<file path="config.mk">
export PLATFORM = ihp-sg13g2
export DESIGN_NAME = vedic_mac_pipe
export DESIGN_NICKNAME = d
export VERILOG_FILES = /design/src/rtl/vedic_mac_pipe.sv
export SDC_FILE = /design/constraint.sdc
export NUM_CORES = 1
export LEC_CHECK = 0
export BUFFER_PORTS_ARGS = -buffer_cell sg13g2_buf_2
export CAP_MARGIN = 25
export CORE_ASPECT_RATIO = 0.6
export CORE_UTILIZATION = 49
export DETAILED_ROUTE_END_ITERATION = 10
export GPL_TIMING_DRIVEN = 0
export PLACE_DENSITY = 0.73
export SETUP_SLACK_MARGIN = 0.05
export SYNTH_ARGS = -nofsm -noshare
export SYNTH_HDL_FRONTEND = slang
export SYNTH_SLANG_ARGS = --single-unit
</file>
<file path="constraint.sdc">
create_clock -name clk -period 13.7 [get_ports clk]
set_input_delay 1.37 -clock clk [delete_from_list [all_inputs] [get_ports clk]]
set_output_delay 1.37 -clock clk [all_outputs]
set_load 0.1 [all_outputs]
</file>
<file path="src/rtl/vedic_mac_pipe.sv">
`default_nettype none
// +----------------------------------------------------------------------------+
// | vedic_mac_pipe : 3-stage multiply-accumulate, vedic quadrant multiplier     |
// | Rev 1.0                                                                     |
// +----------------------------------------------------------------------------+
module vedic_mac_pipe #(
    parameter int WIDTH     = 16,
    parameter int ACC_WIDTH = 2*WIDTH+8
) (
    input  logic                 clk,
    input  logic                 rst_n,
    input  logic                 in_valid,
    output logic                 in_ready,
    input  logic [WIDTH-1:0]     a,
    input  logic [WIDTH-1:0]     b,
    input  logic                 signed_mode,
    input  logic                 acc_en,
    input  logic                 acc_clr,
    output logic                 out_valid,
    input  logic                 out_ready,
    output logic [ACC_WIDTH-1:0] result,
    output logic                 acc_ovf
);

    localparam int c_half = WIDTH/2;
    localparam logic [WIDTH-1:0]     c_one_w   = {{(WIDTH-1){1'b0}}, 1'b1};
    localparam logic [ACC_WIDTH-1:0] c_one_acc = {{(ACC_WIDTH-1){1'b0}}, 1'b1};

    logic w_adv;

    // S1 state
    logic             r_s1_valid;
    logic [WIDTH-1:0] r_s1_mag_a;
    logic [WIDTH-1:0] r_s1_mag_b;
    logic             r_s1_neg;
    logic             r_s1_signed;
    logic             r_s1_acc_en;
    logic             r_s1_acc_clr;

    // S2 state
    logic             r_s2_valid;
    logic [WIDTH-1:0] r_s2_ll;
    logic [WIDTH-1:0] r_s2_hl;
    logic [WIDTH-1:0] r_s2_lh;
    logic [WIDTH-1:0] r_s2_hh;
    logic             r_s2_neg;
    logic             r_s2_signed;
    logic             r_s2_acc_en;
    logic             r_s2_acc_clr;

    // S3 / output state
    logic                 r_out_valid;
    logic [ACC_WIDTH-1:0] r_result;
    logic [ACC_WIDTH-1:0] r_acc;
    logic                 r_acc_ovf;

    logic [WIDTH-1:0]     w_mag_a;
    logic [WIDTH-1:0]     w_mag_b;
    logic                 w_neg;
    logic [c_half-1:0]    w_a_lo;
    logic [c_half-1:0]    w_a_hi;
    logic [c_half-1:0]    w_b_lo;
    logic [c_half-1:0]    w_b_hi;
    logic [WIDTH-1:0]     w_ll;
    logic [WIDTH-1:0]     w_hl;
    logic [WIDTH-1:0]     w_lh;
    logic [WIDTH-1:0]     w_hh;
    logic [WIDTH:0]       w_cross;
    logic [2*WIDTH-1:0]   w_mag;
    logic [ACC_WIDTH-1:0] w_prod_z;
    logic [ACC_WIDTH-1:0] w_prod;
    logic [ACC_WIDTH-1:0] w_base;
    logic [ACC_WIDTH:0]   w_sum;
    logic                 w_ovf;
    logic                 w_ovf_next;

    assign w_adv     = !r_out_valid | out_ready;
    assign in_ready  = w_adv;
    assign out_valid = r_out_valid;
    assign result    = r_result;
    assign acc_ovf   = r_acc_ovf;

    // Two's-complement magnitude; the most negative value wraps onto 2^(WIDTH-1).
    assign w_mag_a = (signed_mode && a[WIDTH-1]) ? (~a + c_one_w) : a;
    assign w_mag_b = (signed_mode && b[WIDTH-1]) ? (~b + c_one_w) : b;
    assign w_neg   = signed_mode & (a[WIDTH-1] ^ b[WIDTH-1]);

    always_ff @(posedge clk or negedge rst_n) begin
        if (!rst_n) begin
            r_s1_valid   <= 1'b0;
            r_s1_mag_a   <= '0;
            r_s1_mag_b   <= '0;
            r_s1_neg     <= 1'b0;
            r_s1_signed  <= 1'b0;
            r_s1_acc_en  <= 1'b0;
            r_s1_acc_clr <= 1'b0;
        end else if (w_adv) begin
            r_s1_valid   <= in_valid;
            r_s1_mag_a   <= w_mag_a;
            r_s1_mag_b   <= w_mag_b;
            r_s1_neg     <= w_neg;
            r_s1_signed  <= signed_mode;
            r_s1_acc_en  <= acc_en;
            r_s1_acc_clr <= acc_clr;
        end
    end

    // Urdhva-Tiryagbhyam split: vertical (LL, HH) and crosswise (HL, LH) partials.
    assign w_a_lo = r_s1_mag_a[c_half-1:0];
    assign w_a_hi = r_s1_mag_a[WIDTH-1:c_half];
    assign w_b_lo = r_s1_mag_b[c_half-1:0];
    assign w_b_hi = r_s1_mag_b[WIDTH-1:c_half];
    assign w_ll   = WIDTH'(w_a_lo) * WIDTH'(w_b_lo);
    assign w_hl   = WIDTH'(w_a_hi) * WIDTH'(w_b_lo);
    assign w_lh   = WIDTH'(w_a_lo) * WIDTH'(w_b_hi);
    assign w_hh   = WIDTH'(w_a_hi) * WIDTH'(w_b_hi);

    always_ff @(posedge clk or negedge rst_n) begin
        if (!rst_n) begin
            r_s2_valid   <= 1'b0;
            r_s2_ll      <= '0;
            r_s2_hl      <= '0;
            r_s2_lh      <= '0;
            r_s2_hh      <= '0;
            r_s2_neg     <= 1'b0;
            r_s2_signed  <= 1'b0;
            r_s2_acc_en  <= 1'b0;
            r_s2_acc_clr <= 1'b0;
        end else if (w_adv) begin
            r_s2_valid   <= r_s1_valid;
            r_s2_ll      <= w_ll;
            r_s2_hl      <= w_hl;
            r_s2_lh      <= w_lh;
            r_s2_hh      <= w_hh;
            r_s2_neg     <= r_s1_neg;
            r_s2_signed  <= r_s1_signed;
            r_s2_acc_en  <= r_s1_acc_en;
            r_s2_acc_clr <= r_s1_acc_clr;
        end
    end

    // {HH,LL} equals HH<<WIDTH + LL since LL never exceeds WIDTH bits.
    assign w_cross  = (WIDTH+1)'(r_s2_hl) + (WIDTH+1)'(r_s2_lh);
    assign w_mag    = {r_s2_hh, r_s2_ll} + ((2*WIDTH)'(w_cross) << c_half);
    assign w_prod_z = ACC_WIDTH'(w_mag);
    assign w_prod   = r_s2_neg ? (~w_prod_z + c_one_acc) : w_prod_z;

    assign w_base     = r_s2_acc_clr ? '0 : r_acc;
    assign w_sum      = {1'b0, w_base} + {1'b0, w_prod};
    assign w_ovf      = r_s2_signed
                        ? ((w_base[ACC_WIDTH-1] == w_prod[ACC_WIDTH-1]) &&
                           (w_sum[ACC_WIDTH-1] != w_base[ACC_WIDTH-1]))
                        : w_sum[ACC_WIDTH];
    assign w_ovf_next = (r_s2_acc_clr ? 1'b0 : r_acc_ovf) | w_ovf;

    always_ff @(posedge clk or negedge rst_n) begin
        if (!rst_n) begin
            r_out_valid <= 1'b0;
            r_result    <= '0;
            r_acc       <= '0;
            r_acc_ovf   <= 1'b0;
        end else if (w_adv) begin
            r_out_valid <= r_s2_valid;
            if (r_s2_valid) begin
                if (r_s2_acc_en) begin
                    r_acc     <= w_sum[ACC_WIDTH-1:0];
                    r_result  <= w_sum[ACC_WIDTH-1:0];
                    r_acc_ovf <= w_ovf_next;
                end else begin
                    r_result  <= w_prod;
                end
            end
        end
    end

endmodule
`default_nettype wire

</file>
==> metrics.txt <==
# TYPE chip_impl_metric gauge
chip_impl_info{name="timing.critical_path.max_delay_family",value="buffers and inverters"} 1
chip_impl_metric{name="setup_violations",unit=""} 0
chip_impl_metric{name="antennaDiodeCount",unit=""} 0
chip_impl_metric{name="wirelength_metal2",unit="um"} 49800
chip_impl_info{name="setup.worst_path.end_class",value="flop"} 1
chip_impl_metric{name="gp_routability_congestion",unit=""} 0.516
chip_impl_metric{name="timing.max_slew.rel_slack",unit=""} 0.813
chip_impl_info{name="critical-path-top-cell-by-count",value="sg13g2_buf_1"} 1
chip_impl_metric{name="cap_violations",unit=""} 0
chip_impl_metric{name="cts_resized",unit=""} 0
chip_impl_info{name="status",value="finished with violations"} 1
chip_impl_info{name="r2r-end",value="r_acc[37]$_DFFE_PN0P_"} 1
chip_impl_info{name="failed_checks",value="max-fanout violations"} 1
chip_impl_metric{name="synth-seq-cells",unit=""} 188
chip_impl_metric{name="design.core.area",unit="um2"} 92900
chip_impl_info{name="clockRootBuffer",value="sg13g2_buf_16"} 1
chip_impl_metric{name="die_span_y",unit="um"} 273
chip_impl_metric{name="cts_buffer_depth",unit=""} 3
chip_impl_metric{name="num_tap_cells",unit=""} 0
chip_impl_metric{name="post_cts.repair.setup_buffers",unit=""} 0
chip_impl_metric{name="worstPathArrival",unit="ps"} 5890
chip_impl_metric{name="crit_fanout",unit=""} 8
chip_impl_metric{name="final.setup_skew",unit="ps"} 7.57
chip_impl_metric{name="grt_max_degree",unit=""} 17
chip_impl_info{name="grt_setup_unrepaired",value="false"} 1
chip_impl_metric{name="grt_antenna_before_repair",unit=""} 0
chip_impl_metric{name="initial_utilization",unit=""} 0.499
chip_impl_metric{name="grt_pass1_wl",unit="um"} 187000
chip_impl_metric{name="drc_errors",unit=""} 0
chip_impl_metric{name="h_tree_lvls",unit=""} 5
chip_impl_metric{name="cts_hold_buffers",unit=""} 0
chip_impl_metric{name="hold-path-cell-count",unit=""} 2
chip_impl_metric{name="die-width",unit="um"} 432
chip_impl_info{name="holdPathEnd",value="result[4]$_DFFE_PN0P_"} 1
chip_impl_metric{name="timing.final.crit_period",unit="ps"} 5710
chip_impl_metric{name="insertion_delay",unit="ps"} 300
chip_impl_metric{name="timing.final.hold_violations",unit=""} 0
chip_impl_metric{name="drtIter0Drc",unit=""} 1762
chip_impl_metric{name="worst-r2r-cell-count",unit=""} 40
chip_impl_info{name="cts_tree",value="done"} 1
chip_impl_metric{name="metal3_wirelength",unit="um"} 66500
chip_impl_metric{name="dr_pass1_iterations",unit=""} 6
chip_impl_info{name="hold_path.class",value="flop to flop"} 1
chip_impl_metric{name="timing.reg2reg.setup_slack",unit="ps"} 7990
chip_impl_metric{name="drt-wirelength-per-cell",unit="um"} 28.9
chip_impl_metric{name="synthesis.instances",unit=""} 3988
chip_impl_metric{name="rows",unit=""} 62
chip_impl_info{name="cp_startpoint_kind",value="flop"} 1
chip_impl_metric{name="syn_to_final_growth",unit="%"} 9.62
chip_impl_metric{name="tritoncts.num_buffers",unit=""} 49
chip_impl_info{name="critical_path.slowest_cell",value="sg13g2_a221oi_1"} 1
chip_impl_metric{name="detail_placement_hpwl",unit="um"} 104000
chip_impl_metric{name="ys_warn_count",unit=""} 1
chip_impl_metric{name="fanout_violations",unit=""} 1
chip_impl_metric{name="buffer_ports.inserted",unit=""} 77
chip_impl_metric{name="postLayoutCoreUtil",unit=""} 0.547
chip_impl_metric{name="die_area",unit="um2"} 118000
chip_impl_metric{name="synthesized_net_count",unit=""} 4027
chip_impl_metric{name="clkSinkCount",unit=""} 188
chip_impl_metric{name="fin_nets",unit=""} 4364
chip_impl_metric{name="total_metal4_wirelength_after_detailed_routing",unit="um"} 5220
chip_impl_metric{name="via_per_inst",unit=""} 6.40
chip_impl_metric{name="grt_use_total",unit=""} 0.135
chip_impl_info{name="holdCritStartpoint",value="result[4]$_DFFE_PN0P_"} 1
chip_impl_metric{name="timing.final.max_slew_violations",unit=""} 0
chip_impl_metric{name="worst_slew_pin_slew",unit="ps"} 470
chip_impl_metric{name="grt_remaining_overflow",unit=""} 0
chip_impl_metric{name="finalWirelength",unit="um"} 125000
chip_impl_metric{name="number_of_distinct_standard_cells_referenced_by_the_synthesized_netlist",unit=""} 39
chip_impl_metric{name="critPathMaxStageDelay",unit="ps"} 300
chip_impl_metric{name="grt_pass1_vias",unit=""} 27500
chip_impl_metric{name="cp_data_required_time",unit="ps"} 13880
chip_impl_info{name="timing.rr.start",value="r_s2_hl[0]$_DFFE_PN0P_"} 1
chip_impl_metric{name="finalSetupTns",unit="ps"} 0
chip_impl_metric{name="max_clock_freq",unit="MHz"} 175
chip_impl_metric{name="routed-via-count",unit=""} 27700
chip_impl_metric{name="postSynthAreaPerCell",unit="um2"} 11.6
chip_impl_metric{name="seq_area_frac_synth",unit=""} 0.199
chip_impl_metric{name="path_buf_inv",unit=""} 15
chip_impl_metric{name="i_o_pins",unit=""} 82
chip_impl_metric{name="synthesis.area",unit="um2"} 46400
chip_impl_metric{name="fin_crit_sh",unit=""} 0.417
chip_impl_info{name="timing.setup.critical_path_class",value="flop to flop"} 1
chip_impl_metric{name="clock_transition_time_at_the_flip_flop_clock_pins_of_the_worst_setup_and_hold_paths",unit="ps"} 30
chip_impl_metric{name="drive_above_1_share",unit=""} 0.0659
chip_impl_metric{name="final_antenna_net_count",unit=""} 0
## registers in the layout, summed over array words and instances, names as in the netlist, 16 cells and up
name / cells
r_acc: 40
result: 40
r_s1_mag_a: 16
r_s1_mag_b: 16
r_s2_hh: 16
r_s2_hl: 16
r_s2_lh: 16
r_s2_ll: 16
## kinds of logic after synthesis
family	synth area share
xor+xnor	0.173
flops	0.199
compound gates	0.196
mux	0.0192
buf+inv	0.104
simple gates	0.309
## cell type report
class                           instances  area [um2]
Buffer                                486        4200
Clock buffer                           49        2220
Clock inverter                          4        21.8
Fill cell                            5473       42100
Inverter                              117         640
Timing Repair Buffer                  286        2220
Sequential cell                       188        9210
Multi-Input combinational cell       3197       32300
## layout by cell type, fill, tap and decap left out, types with 49 or more instances in the layout
cell type and instances:
sg13g2_xnor2_1 418, sg13g2_or2_1 69, sg13g2_xor2_1 134, sg13g2_nor2_1 305, sg13g2_a221oi_1 70, sg13g2_buf_2 134
sg13g2_and2_1 121, sg13g2_dfrbpq_1 188, sg13g2_nand2b_1 97, sg13g2_a21o_1 58, sg13g2_buf_1 582, sg13g2_o21ai_1 431
sg13g2_nor2b_1 86, sg13g2_a22oi_1 79, sg13g2_nand2_1 611, sg13g2_nor3_1 86, sg13g2_inv_1 119, sg13g2_a21oi_1 269
sg13g2_buf_16 51, sg13g2_nand4_1 49, sg13g2_nand3_1 101
## synthesized netlist by cell type
cell type | count | area (um2)
sg13g2_nand3b_1 | 21 | 267
sg13g2_nor2b_1 | 86 | 780
sg13g2_mux2_1 | 47 | 853
sg13g2_a21oi_1 | 269 | 2440
sg13g2_nor2_1 | 305 | 2210
sg13g2_a21oi_2 | 7 | 102
sg13g2_a21o_2 | 1 | 14.5
sg13g2_buf_8 | 11 | 259
sg13g2_nand2_1 | 611 | 4430
sg13g2_a21o_1 | 58 | 737
sg13g2_a221oi_1 | 70 | 1020
sg13g2_nor4_1 | 31 | 337
sg13g2_buf_2 | 57 | 517
sg13g2_nor4_2 | 9 | 196
sg13g2_nand4_1 | 49 | 533
sg13g2_nor3_2 | 11 | 180
sg13g2_or4_1 | 10 | 145
sg13g2_inv_2 | 2 | 14.5
sg13g2_or2_1 | 69 | 626
sg13g2_buf_1 | 373 | 2710
sg13g2_dfrbpq_1 | 188 | 9210
sg13g2_a22oi_1 | 79 | 857
sg13g2_mux4_1 | 1 | 38.1
sg13g2_nor3_1 | 86 | 780
sg13g2_and2_1 | 121 | 1100
sg13g2_buf_4 | 43 | 624
sg13g2_nor2b_2 | 1 | 12.7
sg13g2_nor2_2 | 6 | 65.3
sg13g2_and4_1 | 14 | 203
sg13g2_inv_1 | 115 | 626
sg13g2_buf_16 | 2 | 90.7
sg13g2_xnor2_1 | 418 | 6070
sg13g2_nand2b_1 | 97 | 880
sg13g2_o21ai_1 | 431 | 3910
sg13g2_or3_1 | 24 | 305
sg13g2_nand3_1 | 101 | 916
sg13g2_nand2_2 | 9 | 98.0
sg13g2_xor2_1 | 134 | 1950
sg13g2_and3_1 | 21 | 267
## routing by layer
metal | global-route usage | vias to the layer above | part of all wire
Metal1 | - | 14000 | -
Metal2 | 0.255 | 12600 | 0.40
Metal3 | 0.266 | 986 | 0.53
Metal4 | 0.00418 | 132 | 0.042
Metal5 | 0.0106 | - | 0.028
## how the worst max path moves through the flow
stage | startpoint | to | cells after the start
after floorplan | r_s2_lh[1]$_DFFE_PN0P_ | r_acc[38]$_DFFE_PN0P_ | 39
after global placement | r_s2_hl[0]$_DFFE_PN0P_ | r_acc[37]$_DFFE_PN0P_ | 34
after detailed placement | r_s2_hl[0]$_DFFE_PN0P_ | r_acc[37]$_DFFE_PN0P_ | 38
after CTS | r_s2_hl[0]$_DFFE_PN0P_ | r_acc[37]$_DFFE_PN0P_ | 38
after global routing | r_s2_hl[0]$_DFFE_PN0P_ | r_acc[37]$_DFFE_PN0P_ | 38
final | r_s2_hl[0]$_DFFE_PN0P_ | r_acc[37]$_DFFE_PN0P_ | 40
## tightest hold or removal path, delay by kind of cell, from the launching register on
family          cells  cell delay (ps)
compound gates      1               40
flops               1              170
simple gates        1               40
## stage by stage
stage / std cells / worst slack, ps / hold slack, ps / area (um2)
floorplan: 3988 / 9420 / 259 / 46400
global placement: 4065 / 8850 / 271 / 47100
detailed placement: 4274 / 8160 / 275 / 48600
CTS: 4327 / 8100 / 282 / 50800
global route: 4327 / 7600 / 296 / 50800
finish: 4327 / 7990 / 285 / 50800
Power is left out: the tool's default activity adds up to more than one toggle a clock period on the data nets, which glitch-free logic cannot reach.
